==> src/rtl/registerfile_2r1w_param.sv <==
// -----------------------------------------------------------------------------
// registerfile_2r1w_param
//
// Purpose:
//   Parametrised register file with one write port (C) and two independent
//   registered read ports (A, B).
//   - Optional same-edge write-to-read forwarding (BYPASS).
//   - Optional hard-wired zero register 0 (R0_ZERO).
//   - Built-in sweep engine that zeroes the whole file over DEPTH cycles.
//
// Parameters:
//   DATA_W   register width in bits
//   ADDR_W   select width, DEPTH = 2**ADDR_W
//   R0_ZERO  1: register 0 reads as 0 and writes to it are discarded
//   BYPASS   1: a read of the address written at the same edge returns new data
//
// Ports:
//   in_clk       clock, rising edge
//   in_clr       asynchronous active-low reset
//   in_Cdata     write data
//   in_Cselect   write address
//   in_write     write request
//   in_Aselect   read port A address
//   in_Aread     read port A request
//   out_Adata    read port A data (registered)
//   out_Avalid   1-cycle pulse, out_Adata updated
//   in_Bselect   read port B address
//   in_Bread     read port B request
//   out_Bdata    read port B data (registered)
//   out_Bvalid   1-cycle pulse, out_Bdata updated
//   in_sweep     request to zero every register
//   out_busy     high while the sweep runs (exactly DEPTH cycles)
//   out_wr_drop  1-cycle pulse, a write was rejected during the sweep
// -----------------------------------------------------------------------------
module registerfile_2r1w_param #(
  parameter int DATA_W  = 32,
  parameter int ADDR_W  = 4,
  parameter bit R0_ZERO = 1'b0,
  parameter bit BYPASS  = 1'b1
) (
  input  logic              in_clk,
  input  logic              in_clr,
  input  logic [DATA_W-1:0] in_Cdata,
  input  logic [ADDR_W-1:0] in_Cselect,
  input  logic              in_write,
  input  logic [ADDR_W-1:0] in_Aselect,
  input  logic              in_Aread,
  output logic [DATA_W-1:0] out_Adata,
  output logic              out_Avalid,
  input  logic [ADDR_W-1:0] in_Bselect,
  input  logic              in_Bread,
  output logic [DATA_W-1:0] out_Bdata,
  output logic              out_Bvalid,
  input  logic              in_sweep,
  output logic              out_busy,
  output logic              out_wr_drop
);

  localparam int DEPTH = 2 ** ADDR_W;
  localparam logic [ADDR_W-1:0] LAST_IDX = ADDR_W'(DEPTH - 1);

  localparam logic [0:0] ST_IDLE  = 1'b0;
  localparam logic [0:0] ST_SWEEP = 1'b1;

  logic [DATA_W-1:0] mem_q [DEPTH];
  logic [0:0]        state_q, state_d;
  logic [ADDR_W-1:0] cnt_q, cnt_d;
  logic [DATA_W-1:0] adata_q, adata_d;
  logic [DATA_W-1:0] bdata_q, bdata_d;
  logic              avalid_q, bvalid_q, drop_q;
  logic              busy;
  logic              wr_en;

  assign busy = (state_q == ST_SWEEP);

  // Writes to a hard-wired zero register are discarded silently, not dropped.
  assign wr_en = in_write && !busy && !(R0_ZERO && (in_Cselect == '0));

  // Resolve the value each read port captures at this edge. Priority:
  // sweep in progress (file counts as cleared) > zero register > bypass > array.
  function automatic logic [DATA_W-1:0] read_value(
    input logic [ADDR_W-1:0] sel,
    input logic              sweeping,
    input logic              wen,
    input logic [ADDR_W-1:0] wsel,
    input logic [DATA_W-1:0] wdata,
    input logic [DATA_W-1:0] stored
  );
    logic [DATA_W-1:0] v;
    v = stored;
    if (sweeping) begin
      v = '0;
    end else if (R0_ZERO && (sel == '0)) begin
      v = '0;
    end else if (BYPASS && wen && (wsel == sel)) begin
      v = wdata;
    end
    return v;
  endfunction

  always_comb begin
    adata_d = adata_q;
    bdata_d = bdata_q;
    if (in_Aread) begin
      adata_d = read_value(in_Aselect, busy, wr_en, in_Cselect, in_Cdata, mem_q[in_Aselect]);
    end
    if (in_Bread) begin
      bdata_d = read_value(in_Bselect, busy, wr_en, in_Cselect, in_Cdata, mem_q[in_Bselect]);
    end
  end

  // Sweep sequencer: counter walks 0..DEPTH-1, one entry cleared per edge.
  always_comb begin
    state_d = state_q;
    cnt_d   = cnt_q;
    case (state_q)
      ST_IDLE: begin
        if (in_sweep) begin
          state_d = ST_SWEEP;
          cnt_d   = '0;
        end
      end
      ST_SWEEP: begin
        if (cnt_q == LAST_IDX) begin
          state_d = ST_IDLE;
          cnt_d   = '0;
        end else begin
          cnt_d = cnt_q + 1'b1;
        end
      end
      default: begin
        state_d = ST_IDLE;
        cnt_d   = '0;
      end
    endcase
  end

  // Storage array
  always_ff @(posedge in_clk or negedge in_clr) begin
    if (!in_clr) begin
      for (int i = 0; i < DEPTH; i++) begin
        mem_q[i] <= '0;
      end
    end else if (busy) begin
      mem_q[cnt_q] <= '0;
    end else if (wr_en) begin
      mem_q[in_Cselect] <= in_Cdata;
    end
  end

  // Control and output registers
  always_ff @(posedge in_clk or negedge in_clr) begin
    if (!in_clr) begin
      state_q  <= ST_IDLE;
      cnt_q    <= '0;
      adata_q  <= '0;
      bdata_q  <= '0;
      avalid_q <= 1'b0;
      bvalid_q <= 1'b0;
      drop_q   <= 1'b0;
    end else begin
      state_q  <= state_d;
      cnt_q    <= cnt_d;
      adata_q  <= adata_d;
      bdata_q  <= bdata_d;
      avalid_q <= in_Aread;
      bvalid_q <= in_Bread;
      drop_q   <= in_write && busy;
    end
  end

  assign out_Adata   = adata_q;
  assign out_Bdata   = bdata_q;
  assign out_Avalid  = avalid_q;
  assign out_Bvalid  = bvalid_q;
  assign out_busy    = busy;
  assign out_wr_drop = drop_q;

endmodule

==> config.mk <==
export PLATFORM = asap7
export DESIGN_NAME = registerfile_2r1w_param
export DESIGN_NICKNAME = d
export VERILOG_FILES = /design/src/rtl/registerfile_2r1w_param.sv
export SDC_FILE = /design/constraint.sdc
export NUM_CORES = 1
export LEC_CHECK = 0
export ABC_AREA = 1
export ABC_CLOCK_PERIOD_IN_PS = 270
export BUFFER_PORTS_ARGS = -buffer_cell BUFx2_ASAP7_75t_R
export CAP_MARGIN = 30
export CORE_ASPECT_RATIO = 1.4
export CORE_UTILIZATION = 56
export CORNER = TC
export CTS_BUF_LIST = BUFx16f_ASAP7_75t_R
export DETAILED_ROUTE_END_ITERATION = 10
export PLACE_DENSITY = 0.75
export SYNTH_ARGS = -nofsm -noshare
export SYNTH_HDL_FRONTEND = slang
export SYNTH_SLANG_ARGS = --single-unit
==> constraint.sdc <==
# times in ps, capacitances in fF
create_clock -name in_clk -period 270 [get_ports in_clk]
set_input_delay 27 -clock in_clk [delete_from_list [all_inputs] [get_ports in_clk]]
set_output_delay 27 -clock in_clk [all_outputs]
set_load 0.5 [all_outputs]
# Yosys cells after proc, flatten, opt, wreduce, memory -nomap -nowiden
# Cells that the tools add are included.
# op_classes
muxes,23
order_cmp,6
reduce_logical,8
eq_ne,4
n_bitwise,7
add_sub_neg,1
# op_table
cell,count
512-bit 2-to-1 mux,2
512-bit AND,1
512-bit bitwise mux,1
512-bit inverter,1
32-bit 2-to-1 mux,10
32-bit binary-select mux with 4-bit select,2
32-bit demux with 4-bit select,2
"5-bit greater-or-equal comparator, second input constant",4
4-bit inverter with 5-bit output,4
"5-bit by 1-bit < comparator with 1-bit output, second input constant",2
4-bit == test,2
4-bit 2-to-1 mux,2
4-bit one-hot mux with 2 select lines,1
1-bit logical AND,6
"4-bit by 1-bit adder with 4-bit output, second input constant",1
"4-bit == test, second input constant",1
1-bit 2-to-1 mux,2
"2-bit inequality test, second input constant",1
1-bit one-hot mux with 2 select lines,1
2-bit nonzero test,1
1-bit logical NOT,1
1-bit inverter,1
# word_totals
in_bits,50
word_cells,72
reg_bits,584

# Logic depth before layout (Yosys ltp)
# Gate-level depths: netlist of the first run.
# logic_depth
ltp_word,8
ltp_mapped,10
mapped_depth_nobuf,7

# Worst setup path before layout of the first run
# No wires, ideal clock.
# synth_path
path_type,reg2reg
from,"reg state_q, in the netlist out_busy"
to,reg mem_q[199] (netlist bit)
setup_slack_ps,-2.3
t_arrival_ps,243.7
setup_time_ps,28.6
path_stages_with_launch,10
path_buffers,5
cell_sequence,DFFASRHQNx1 > BUFx6f > AND2x4 > BUFx6f > AND4x1 > BUFx3 > AO21x2 > BUFx6f > BUFx12f > OAI21x1
# synth_via
elab_chain_len,3
# synth_lines
element,line_no,rtl
start: declaration,66,"logic [0:0] state_q, state_d;"
start signal: assignment,162,state_q <= state_d;
1-bit logical NOT,77,assign wr_en = in_write && !busy && !(R0_ZERO && (in_Cselect == '0));
1-bit logical AND,77,
2-bit nonzero test (no line),-,
end signal: indexed assignment,147,mem_q[in_Cselect] <= in_Cdata;
end: declaration,65,logic [DATA_W-1:0] mem_q [DEPTH];
# Several ways; a longest one is shown, not always the timed one.
# A chain may end at the register's enable or synchronous reset.

# Worst setup path in the final report of the first run
# layout_path
from,"reg state_q, in the netlist out_busy"
to,reg mem_q[342] (netlist bit)
# The elaborated chain is that of the path after synthesis.

==> results.py, run 1 <==
metrics = {
    "pwr": {
        "power_leakage_nw": 511,
        "power_per_cell_area_nw_per_um2": 15600,
        "ir_drop_uv": 6440,
    },
    "clock_tree": {
        "cts_tree": "done",
        "cts_buffer_depth": 3,
        "clk_root_buffer_cell": "BUFx16f_ASAP7_75t_R",
        "clk_pin_slew_ps": 19,
        "clock_sinks": 584,
        "cts-htree-levels": 2,
        "clk-insertion-delay-late_ps": 80,
        "tritoncts.num_buffers": 34,
    },
    "outcome": {
        "failing_checks": "negative setup slack",
        "run_status": "complete, but fails checks",
    },
    "timing": {
        "final.min_clock_period_ps": 280,
        "worstMarginPinSlew_ps": 235,
        "worst_case_setup_margin_in_the_final_layout_ps": -9.70,
        "hold-worst-slack_ps": 6.92,
        "rsz0062_at_grt": "yes",
        "setup_viol_count_final": 150,
        "relSlewSlack_pct": 26.6,
        "timing.final.max_slew_violations": 0,
        "timing_hold_violations_final": 0,
        "fmax_mhz": 3580,
        "period_share_pct": 104,
        "final.setup_skew_ps": 7.97,
        "totalNegativeSetupSlack_ps": -423,
    },
    "worst_setup_path": {
        "worst_r2r_endpoint": "mem_q[342]$_DFFE_PN0P_",
        "setup_cp_type": "reg2reg",
        "ff2ff_setup_slack_ps": -10,
        "worstRegToRegCells": 7,
        "maximum_fanout_along_the_worst_path": 10,
        "setup.worst_path.start": "out_busy$_DFF_PN0_",
        "worstSetupEndpoint": "mem_q[342]$_DFFE_PN0P_",
        "worstSetupStartpointType": "register",
        "arrival_time_at_the_worst_endpoint_ps": 337,
        "timing.rr.start": "out_busy$_DFF_PN0_",
        "data_required_critical_path_ps": 327,
        "setup.worst_path.end_class": "register",
    },
    "floorplanning": {
        "design.core.area_sq_um": 1070,
        "dieWidth_microns": 29.8,
        "die_area_sq_um": 1220,
        "boundaryPins": 118,
        "num_rows": 143,
        "floorplan.initialDensity_pct": 56.5,
        "die_height_microns": 40.9,
    },
    "layout": {
        "filler_cell_count": 5812,
        "layout.area.seq_sq_um": 221,
        "layout-area-overhead-vs-synth_pct": 11.5,
        "layout.cells.most_common_list": "OAI21x1_ASAP7_75t_R, NAND2x1_ASAP7_75t_R, DFFASRHQNx1_ASAP7_75t_R, TIEHIx1_ASAP7_75t_R, AND2x2_ASAP7_75t_R",
        "final_util_pct": 63.0,
        "nNetsFinal": 5204,
        "stdcell_count": 5534,
        "antenna-diode-count": 0,
        "combined_area_of_the_multi_input_logic_cells_sq_um": 328,
        "drive_gt1_share_pct": 19.4,
        "layout.cells.most_common": "OAI21x1_ASAP7_75t_R",
    },
    "logic_synthesis": {
        "seq_area_frac_synth_pct": 36.5,
        "synth_area_sq_um": 606,
        "synthDistinctLibCells": 35,
        "synth_area_per_cell_sq_um": 0.136,
        "synthCells": 4445,
        "synth-seq-cells": 584,
        "yosys_warnings": 1,
    },
    "global_route": {
        "grt_pass1_wl_mm": 25.9,
        "grt_pass1_vias": 39900,
        "track_usage_pct": 17.7,
        "overflow": 0,
        "largest_net_degree_at_the_start_of_global_routing": 102,
    },
    "placed_design": {
        "detailed_place_hpwl_mm": 12.5,
        "pre_cts_slack_ps": -7.86,
        "place_congestion": 0.630,
        "place.port_buffers": 117,
        "placedCellCount": 5394,
    },
    "detailed_routing": {
        "drt_first_iter_violations": 968,
        "num_vias": 46400,
        "firstDrtPassIters": 4,
        "detail_route.wirelength_mm": 18.2,
        "drt_drc_violations_left": 0,
        "routedWlPerCell_microns": 3.30,
        "via_per_inst": 8.38,
        "ant_nets": 0,
    },
    "job": {
        "max_cap_viol_count": 0,
    },
    "hold_path": {
        "hp-class": "in2reg",
    },
}
[power breakdown]
group	leakage [nW]	internal, mW	switching, mW	total, mW
logic	404	1.72	2.31	4.04
registers	88.0	3.55	1.06	4.61
clock network	19.1	0.900	0.965	1.87
total	511	6.17	4.34	10.5
[logic make-up after synthesis]
kind of cell	Yosys count	share of synthesized area [%]
AO/OA/AOI/OAI	1695	33.3
flip-flops	584	36.5
buffers and inverters	753	9.35
AND/OR/NAND/NOR	1398	20.5
other	1	0.00722
XOR/XNOR	14	0.373
[per-stage QoR]
step | instance area, sq um | power [mW]
5_1_grt | 675 | 10.8
2_1_floorplan | 631 | 7.88
3_5_place_dp | 653 | 8.55
6_report | 675 | 10.5
4_1_cts | 670 | 10.4
3_3_place_gp | 653 | 8.47
[Yosys cell counts]
master / count / area [sq um]
XOR2x2_ASAP7_75t_R: 8 / 1.28
AND2x4_ASAP7_75t_R: 2 / 0.292
DFFASRHQNx1_ASAP7_75t_R: 584 / 221
AO21x2_ASAP7_75t_R: 6 / 0.612
OA21x2_ASAP7_75t_R: 2 / 0.204
BUFx4_ASAP7_75t_R: 7 / 0.714
OR2x2_ASAP7_75t_R: 9 / 0.787
AOI211x1_ASAP7_75t_R: 129 / 22.6
AOI22x1_ASAP7_75t_R: 23 / 3.35
XNOR2x2_ASAP7_75t_R: 5 / 0.802
NOR2x2_ASAP7_75t_R: 2 / 0.292
AND4x1_ASAP7_75t_R: 11 / 1.12
AO221x1_ASAP7_75t_R: 1 / 0.146
XNOR2x1_ASAP7_75t_R: 1 / 0.175
BUFx6f_ASAP7_75t_R: 37 / 5.39
OR3x1_ASAP7_75t_R: 23 / 2.01
NAND3x2_ASAP7_75t_R: 2 / 0.583
NAND2x2_ASAP7_75t_R: 12 / 1.75
BUFx12f_ASAP7_75t_R: 31 / 8.14
NOR2x1_ASAP7_75t_R: 226 / 19.8
OAI21x1_ASAP7_75t_R: 1150 / 134
NAND3x1_ASAP7_75t_R: 4 / 0.642
AO21x1_ASAP7_75t_R: 148 / 12.9
NAND2x1_ASAP7_75t_R: 760 / 66.5
AO22x1_ASAP7_75t_R: 1 / 0.131
AND2x2_ASAP7_75t_R: 336 / 29.4
BUFx5_ASAP7_75t_R: 9 / 1.05
TIEHIx1_ASAP7_75t_R: 1 / 0.0437
INVx2_ASAP7_75t_R: 11 / 0.642
AOI21x1_ASAP7_75t_R: 235 / 27.4
BUFx4f_ASAP7_75t_R: 18 / 2.10
BUFx2_ASAP7_75t_R: 272 / 19.8
INVx1_ASAP7_75t_R: 306 / 13.4
BUFx3_ASAP7_75t_R: 62 / 5.42
AND3x1_ASAP7_75t_R: 11 / 0.962
[how the worst min path moves through the flow]
| stage | start | to | depth (start not counted) |
|---|---|---|---|
| after global routing | in_Cdata[5] | mem_q[5]$_DFFE_PN0P_ | 4 |
| after detailed placement | in_clr | mem_q[99]$_DFFE_PN0P_ | 1 |
| after floorplan | in_clr | cnt_q[0]$_DFFE_PN0P_ | 0 |
| after CTS | in_Cdata[5] | mem_q[5]$_DFFE_PN0P_ | 4 |
| final | in_Cdata[5] | mem_q[5]$_DFFE_PN0P_ | 4 |
| after global placement | in_clr | mem_q[99]$_DFFE_PN0P_ | 1 |
[sequential cells by signal (all words and copies together), names as in the netlist]
register,cells
mem_q,512
out_Adata,32
out_Bdata,32
cnt_q,4
out_Avalid,1
out_Bvalid,1
out_busy,1
out_wr_drop,1
[critical path, cell delays in order (launching register included)]
cell	delay, ps
DFFASRHQNx1_ASAP7_75t_R	64
AND2x4_ASAP7_75t_R	35
BUFx6f_ASAP7_75t_R	23
AND4x2_ASAP7_75t_R	23
AO21x2_ASAP7_75t_R	41
BUFx6f_ASAP7_75t_R	26
BUFx12f_ASAP7_75t_R	20
OAI21x1_ASAP7_75t_R	15
[what timing repair did]
item | in CTS | in global routing
setup buffers | 3 | 26
gates resized for setup | 11 | 55
endpoints found under the setup margin | 91 | 199
hold buffers | 48 | 0
pin swaps | 0 | 15
endpoints found under the hold margin | 235 | 0
gates cloned | 0 | 6
[layer usage]
layer	up-vias	wire [microns]	track usage, %	part of all wire [%]
M1	15300	-	-	-
M2	26300	5060	38.1	28
M3	4311	9750	39.7	53
M4	425	2690	3.60	15
M5	12	711	4.36	3.9
M6	7	4	0	0.022
M7	-	23	0.109	0.13
[layout make-up]
class | instances | share of cell area [%]
Multi-Input combinational cell | 3107 | 48.6
Sequential cell | 584 | 32.8
Timing Repair Buffer | 526 | 9.24
Tie cell | 584 | 3.78
Inverter | 317 | 2.14
Clock buffer | 34 | 1.61
Tap cell | 358 | 1.55
Clock inverter | 24 | 0.272
(Power assumes the default switching activity.)
==> inputs of run 2 (changes only) <==
- CELL_PAD_IN_SITES_DETAIL_PLACEMENT: not set -> 1
- CELL_PAD_IN_SITES_GLOBAL_PLACEMENT: not set -> 2
- CORE_UTILIZATION: 56 -> 39
==> results.py, run 2 (synthesis results as in run 1) <==
metrics = {
    "outcome": {
        "run_status": "complete, but fails checks",
        "failing_checks": "negative setup slack",
    },
    "worst_setup_path": {
        "worst_path_most_repeated_cell": "BUFx12f_ASAP7_75t_R",
        "data_required_critical_path_ps": 329,
        "setup_cp_type": "reg2reg",
        "setup.worst_path.end_class": "register",
        "arrival_time_at_the_worst_endpoint_ps": 342,
        "slowest_stage": "DFFASRHQNx1_ASAP7_75t_R",
        "critical_path.max_stage_delay_ps": 64,
        "maximum_fanout_along_the_worst_path": 24,
        "worstSetupStartpointType": "register",
        "ordered_cell_list_for_the_critical_path": "AND2x4 > BUFx12f > AND4x2 > BUFx12f > NAND2x1 > OAI21x1",
    },
    "clock_tree": {
        "clock_sinks": 584,
        "cts_tree": "done",
        "tritoncts.num_buffers": 36,
        "cts-htree-levels": 2,
        "cts_buffer_depth": 3,
        "clk-insertion-delay-late_ps": 85,
        "clk_pin_slew_ps": 19,
        "clk_root_buffer_cell": "BUFx16f_ASAP7_75t_R",
    },
    "placed_design": {
        "place.port_buffers": 117,
        "placedCellCount": 5580,
        "place_congestion": 0.598,
        "detailed_place_hpwl_mm": 15.2,
    },
    "pwr": {
        "power_switching_share_pct": 41.6,
        "ir_drop_uv": 5200,
        "combPwrFrac_pct": 39.0,
        "power_per_cell_area_nw_per_um2": 15600,
        "power_report.internal_total_mw": 6.36,
        "netSwitchingPower_mw": 4.53,
        "seq_power_share_pct": 42.4,
        "clockPowerShare_pct": 18.6,
        "power_leakage_nw": 546,
    },
    "floorplanning": {
        "die_area_sq_um": 1720,
        "num_rows": 172,
        "design.core.area_sq_um": 1540,
        "die_height_microns": 48.6,
        "dieWidth_microns": 35.3,
        "floorplan.initialDensity_pct": 39.2,
        "boundaryPins": 118,
    },
    "layout": {
        "nNetsFinal": 5358,
        "stdcell_count": 5767,
        "antenna-diode-count": 0,
        "layout.cells.most_common_list": "OAI21x1_ASAP7_75t_R, NAND2x1_ASAP7_75t_R, DFFASRHQNx1_ASAP7_75t_R, TIEHIx1_ASAP7_75t_R, AND2x2_ASAP7_75t_R",
        "layout-area-overhead-vs-synth_pct": 14.9,
        "largest_register_ffs": 512,
        "layout.cells.most_common": "OAI21x1_ASAP7_75t_R",
        "largest-register": "mem_q",
        "drive_gt1_share_pct": 22.5,
        "filler_cell_count": 9842,
    },
    "global_route": {
        "grt_busiest_layer": "M3",
        "global_route.usage.m3_pct": 33.5,
        "grt_pass1_wl_mm": 29.7,
        "overflow": 0,
        "grt_pass1_vias": 41500,
        "largest_net_degree_at_the_start_of_global_routing": 77,
        "m2_usage_pct": 32.8,
        "global_route.usage.m4_pct": 2.24,
        "track_usage_pct": 14.8,
    },
    "detailed_routing": {
        "drt_first_iter_violations": 653,
        "drt_drc_violations_left": 0,
        "firstDrtPassIters": 5,
        "detail_route.wirelength_mm": 21.7,
        "routedWlPerCell_microns": 3.76,
        "num_vias": 47500,
        "via_per_inst": 8.24,
        "ant_nets": 0,
    },
    "timing": {
        "final.setup_skew_ps": 9.96,
        "timing.final.max_slew_violations": 0,
        "worstMarginPinSlew_ps": 206,
        "fmax_mhz": 3540,
        "relSlewSlack_pct": 35.5,
        "period_share_pct": 105,
        "rsz0062_at_grt": "yes",
        "totalNegativeSetupSlack_ps": -825,
        "setup_viol_count_final": 201,
        "final.min_clock_period_ps": 283,
        "worst_case_setup_margin_in_the_final_layout_ps": -12.9,
        "timing_hold_violations_final": 0,
    },
    "hold_path": {
        "hp-class": "in2reg",
    },
    "job": {
        "max_cap_viol_count": 0,
    },
}
run 2: cell types whose count changed in the layout (fill, tap and decap cells not counted), sizes merged:
| cell | before | now |
|---|---|---|
| BUF | 560 | 714 |
| CKINVDC | 1 | 0 |
| INV | 340 | 347 |
run 2: critical path: cells and delay by family, from the launching register on:
kind / cells / cell delay [ps]
buffers and inverters: 2 / 49
flip-flops: 1 / 64
AO/OA/AOI/OAI: 1 / 11
AND/OR/NAND/NOR: 3 / 97
run 2: area by class of cell:
type / instances / area [sq um] / share of cell area (%)
clock buffers: 37 / 11.9 / 1.70
clock inverters: 29 / 2.14 / 0.308
inverters: 317 / 14.5 / 2.08
multi-input cells: 3107 / 330 / 47.5
flip-flops and latches: 584 / 221 / 31.8
well taps: 431 / 12.6 / 1.80
tie cells: 584 / 25.5 / 3.67
repair buffers: 677 / 77.8 / 11.2
repair inverters: 1 / 0.0583 / 0.00838
run 2: timing repair:
item                                   in CTS  in global routing
pin swaps                                   1                 13
cloned                                      6                 15
endpoints found under the hold margin     277                  0
setup endpoints to repair                 214                371
hold buffers                               64                  0
resized for setup                          54                151
setup buffers                               7                 30
run 2: through the flow:
step           hold slack, ps  util (%)  setup WS (ps)  instance area, sq um  total power [mW]
6_report                 11.1      45.1          -12.9                   696              10.9
2_1_floorplan            5.84         -          -1.21                   631              7.88
3_5_place_dp             39.8      42.9          -12.2                   663              8.69
3_3_place_gp             39.6      42.9          -11.1                   663              8.63
4_1_cts                  1.17      44.4          -5.12                   685              10.7
5_1_grt                  6.95      45.1          -15.3                   696              11.2
run 2: metal layers:
metal | routed length [microns] | part of all wire [%]
M2 | 7410 | 34
M3 | 11800 | 54
M4 | 1870 | 8.6
M5 | 602 | 2.8
M6 | 0 | 0
M7 | 4 | 0.018
run 2: power by group through the flow:
stage | Sequential, mW | Clock, mW | Combinational [mW]
global placement | 4.65 | 0 | 3.98
floorplan | 4.47 | 0 | 3.41
global route | 4.69 | 2.10 | 4.42
finish | 4.62 | 2.03 | 4.24
CTS | 4.61 | 2.03 | 4.09
detailed placement | 4.67 | 0 | 4.02
run 2: final timing paths:
kind                                         from                        to  slack [ps]  depth (start not counted)
setup / recovery               out_busy$_DFF_PN0_    mem_q[479]$_DFFE_PN0P_         -13                          6
hold / removal                        in_Cdata[3]  out_Bdata[3]$_DFFE_PN0P_          11                          6
setup reg to reg               out_busy$_DFF_PN0_    mem_q[479]$_DFFE_PN0P_         -13                          6
hold reg to reg            mem_q[361]$_DFFE_PN0P_    mem_q[361]$_DFFE_PN0P_          56                          1
max in group asynchronous                  in_clr    mem_q[238]$_DFFE_PN0P_         173                          4
min in group asynchronous                  in_clr     mem_q[32]$_DFFE_PN0P_          17                          4
==> inputs of run 3 (changes only) <==
- SKIP_LAST_GASP: not set -> 1
==> results.py, run 3 (synthesis results as in run 1) <==
metrics = {
    "outcome": {
        "run_status": "complete, but fails checks",
        "failing_checks": "negative setup slack",
    },
    "clock_tree": {
        "clk_pin_slew_ps": 19,
        "clock_sinks": 584,
        "cts-htree-levels": 2,
        "clk-insertion-delay-late_ps": 86,
        "tritoncts.num_buffers": 36,
        "cts_tree": "done",
        "cts_buffer_depth": 3,
        "clk_root_buffer_cell": "BUFx16f_ASAP7_75t_R",
    },
    "worst_setup_path": {
        "critical_path.max_stage_delay_ps": 66,
        "worst_r2r_endpoint": "mem_q[207]$_DFFE_PN0P_",
        "slowest_stage": "DFFASRHQNx1_ASAP7_75t_R",
        "setup.worst_path.start": "out_busy$_DFF_PN0_",
        "worstSetupStartpointType": "register",
        "worstRegToRegCells": 7,
        "timing.rr.start": "out_busy$_DFF_PN0_",
        "data_required_critical_path_ps": 329,
        "ff2ff_setup_slack_ps": -12,
        "arrival_time_at_the_worst_endpoint_ps": 341,
        "setup_cp_type": "reg2reg",
        "maximum_fanout_along_the_worst_path": 8,
        "setup.worst_path.end_class": "register",
        "worst_path_most_repeated_cell": "BUFx6f_ASAP7_75t_R",
        "ordered_cell_list_for_the_critical_path": "AND2x4 > BUFx6f > AND4x2 > AO21x2 > BUFx6f > BUFx12f > OAI21x1",
    },
    "global_route": {
        "grt_pass1_wl_mm": 29.7,
        "grt_pass1_vias": 41500,
        "largest_net_degree_at_the_start_of_global_routing": 77,
        "overflow": 0,
        "track_usage_pct": 14.8,
    },
    "detailed_routing": {
        "via_per_inst": 8.23,
        "drt_drc_violations_left": 0,
        "drt_first_iter_violations": 678,
        "num_vias": 47400,
        "detail_route.wirelength_mm": 21.6,
        "firstDrtPassIters": 4,
        "routedWlPerCell_microns": 3.74,
        "ant_nets": 0,
    },
    "hold_path": {
        "hp-start": "in_Cdata[3]",
        "hold_critical_path_depth": 6,
        "hp-class": "in2reg",
        "min_to": "out_Bdata[3]$_DFFE_PN0P_",
    },
    "job": {
        "max_cap_viol_count": 0,
    },
    "pwr": {
        "power_leakage_nw": 541,
        "power_per_cell_area_nw_per_um2": 15700,
        "ir_drop_uv": 5200,
        "power_mw": 10.9,
    },
    "layout": {
        "layout.cells.most_common_list": "OAI21x1_ASAP7_75t_R, NAND2x1_ASAP7_75t_R, DFFASRHQNx1_ASAP7_75t_R, TIEHIx1_ASAP7_75t_R, AND2x2_ASAP7_75t_R",
        "antenna-diode-count": 0,
        "layout.cells.most_common": "OAI21x1_ASAP7_75t_R",
        "largest_register_ffs": 512,
        "final_util_pct": 45.0,
        "largest-register": "mem_q",
        "nNetsFinal": 5351,
        "drive_gt1_share_pct": 22.3,
        "layout-area-overhead-vs-synth_pct": 14.6,
        "filler_cell_count": 9859,
    },
    "timing": {
        "timing_hold_violations_final": 0,
        "hold-worst-slack_ps": 10.6,
        "setup_viol_count_final": 248,
        "period_share_pct": 105,
        "relSlewSlack_pct": 33.6,
        "worstMarginPinSlew_ps": 213,
        "timing.final.max_slew_violations": 0,
        "fmax_mhz": 3540,
        "worst_case_setup_margin_in_the_final_layout_ps": -12.3,
        "rsz0062_at_grt": "yes",
        "final.setup_skew_ps": 10.4,
        "final.min_clock_period_ps": 282,
    },
    "placed_design": {
        "place_congestion": 0.598,
        "detailed_place_hpwl_mm": 15.2,
        "place.port_buffers": 117,
    },
    "floorplanning": {
        "die_area_sq_um": 1720,
        "die_height_microns": 48.6,
        "dieWidth_microns": 35.3,
        "floorplan.initialDensity_pct": 39.2,
        "design.core.area_sq_um": 1540,
        "boundaryPins": 118,
        "num_rows": 172,
    },
}
-- run 3: cell count changes in the layout (fill, tap and decap cells not counted), moves of 2 or more --
cell,change
NAND2x2_ASAP7_75t_R,-6
NAND2x1_ASAP7_75t_R,+6
BUFx4f_ASAP7_75t_R,+2
BUFx6f_ASAP7_75t_R,-6
-- run 3: stage by stage --
step	std cells	setup TNS [ps]	area, sq um	setup slack [ps]
global route	5760	-2184	695	-16.1
CTS	5723	-165	685	-5.12
global placement	5580	-804	663	-11.1
detailed placement	5580	-1208	663	-12.2
finish	5760	-1021	695	-12.3
floorplan	5028	-79.0	631	-1.21
-- run 3: per-layer routing --
| layer | up-vias | global-route usage, % | wire [microns] |
|---|---|---|---|
| M5 | 2 | 2.83 | 598 |
| M2 | 28600 | 32.8 | 7420 |
| M4 | 245 | 2.27 | 1820 |
| M1 | 15600 | - | - |
| M7 | - | 0 | 0 |
| M6 | 2 | 0 | 0 |
| M3 | 2935 | 33.5 | 11700 |
-- run 3: power by group --
part	internal, mW	total [mW]	switching, mW	leakage [nW]
sequential	3.55	4.62	1.07	88.0
combinational	1.82	4.23	2.41	432
clock	0.985	2.02	1.04	21.2
total	6.35	10.9	4.52	541
-- run 3: repair_timing --
action,4_1_cts,5_1_grt
gates cloned,6,11
setup buffers,7,27
resized for setup,44,136
endpoints found under the setup margin,214,399
hold endpoints to repair,277,0
hold buffers,64,0
pin swaps,1,9
-- run 3: area by class of cell --
cell class                 instances  area (sq um)  area share, %
tie                              584          25.5           3.68
clock buffer                      37          11.9           1.71
timing repair buffer             671          76.5           11.0
sequential                       584           221           31.9
multi-input combinational       3107           330           47.5
tap                              431          12.6           1.81
inverter                         317          14.5           2.08
clock inverter                    29          2.14          0.309
-- run 3: worst max path at each step --
stage               slack (ps)                        end
finish                     -12     mem_q[207]$_DFFE_PN0P_
global route               -16     mem_q[207]$_DFFE_PN0P_
CTS                         -5     mem_q[151]$_DFFE_PN0P_
detailed placement         -12  out_Bdata[18]$_DFFE_PN0P_
global placement           -11  out_Bdata[18]$_DFFE_PN0P_
floorplan                   -1     mem_q[199]$_DFFE_PN0P_
-- run 3: worst max-delay path, delay by kind of cell (launching register included) --
| kind | cells | cell delay [ps] |
|---|---|---|
| AOI/OAI and AO/OA | 2 | 49 |
| buffers and inverters | 3 | 74 |
| DFF | 1 | 66 |
| and+or+nand+nor | 2 | 55 |
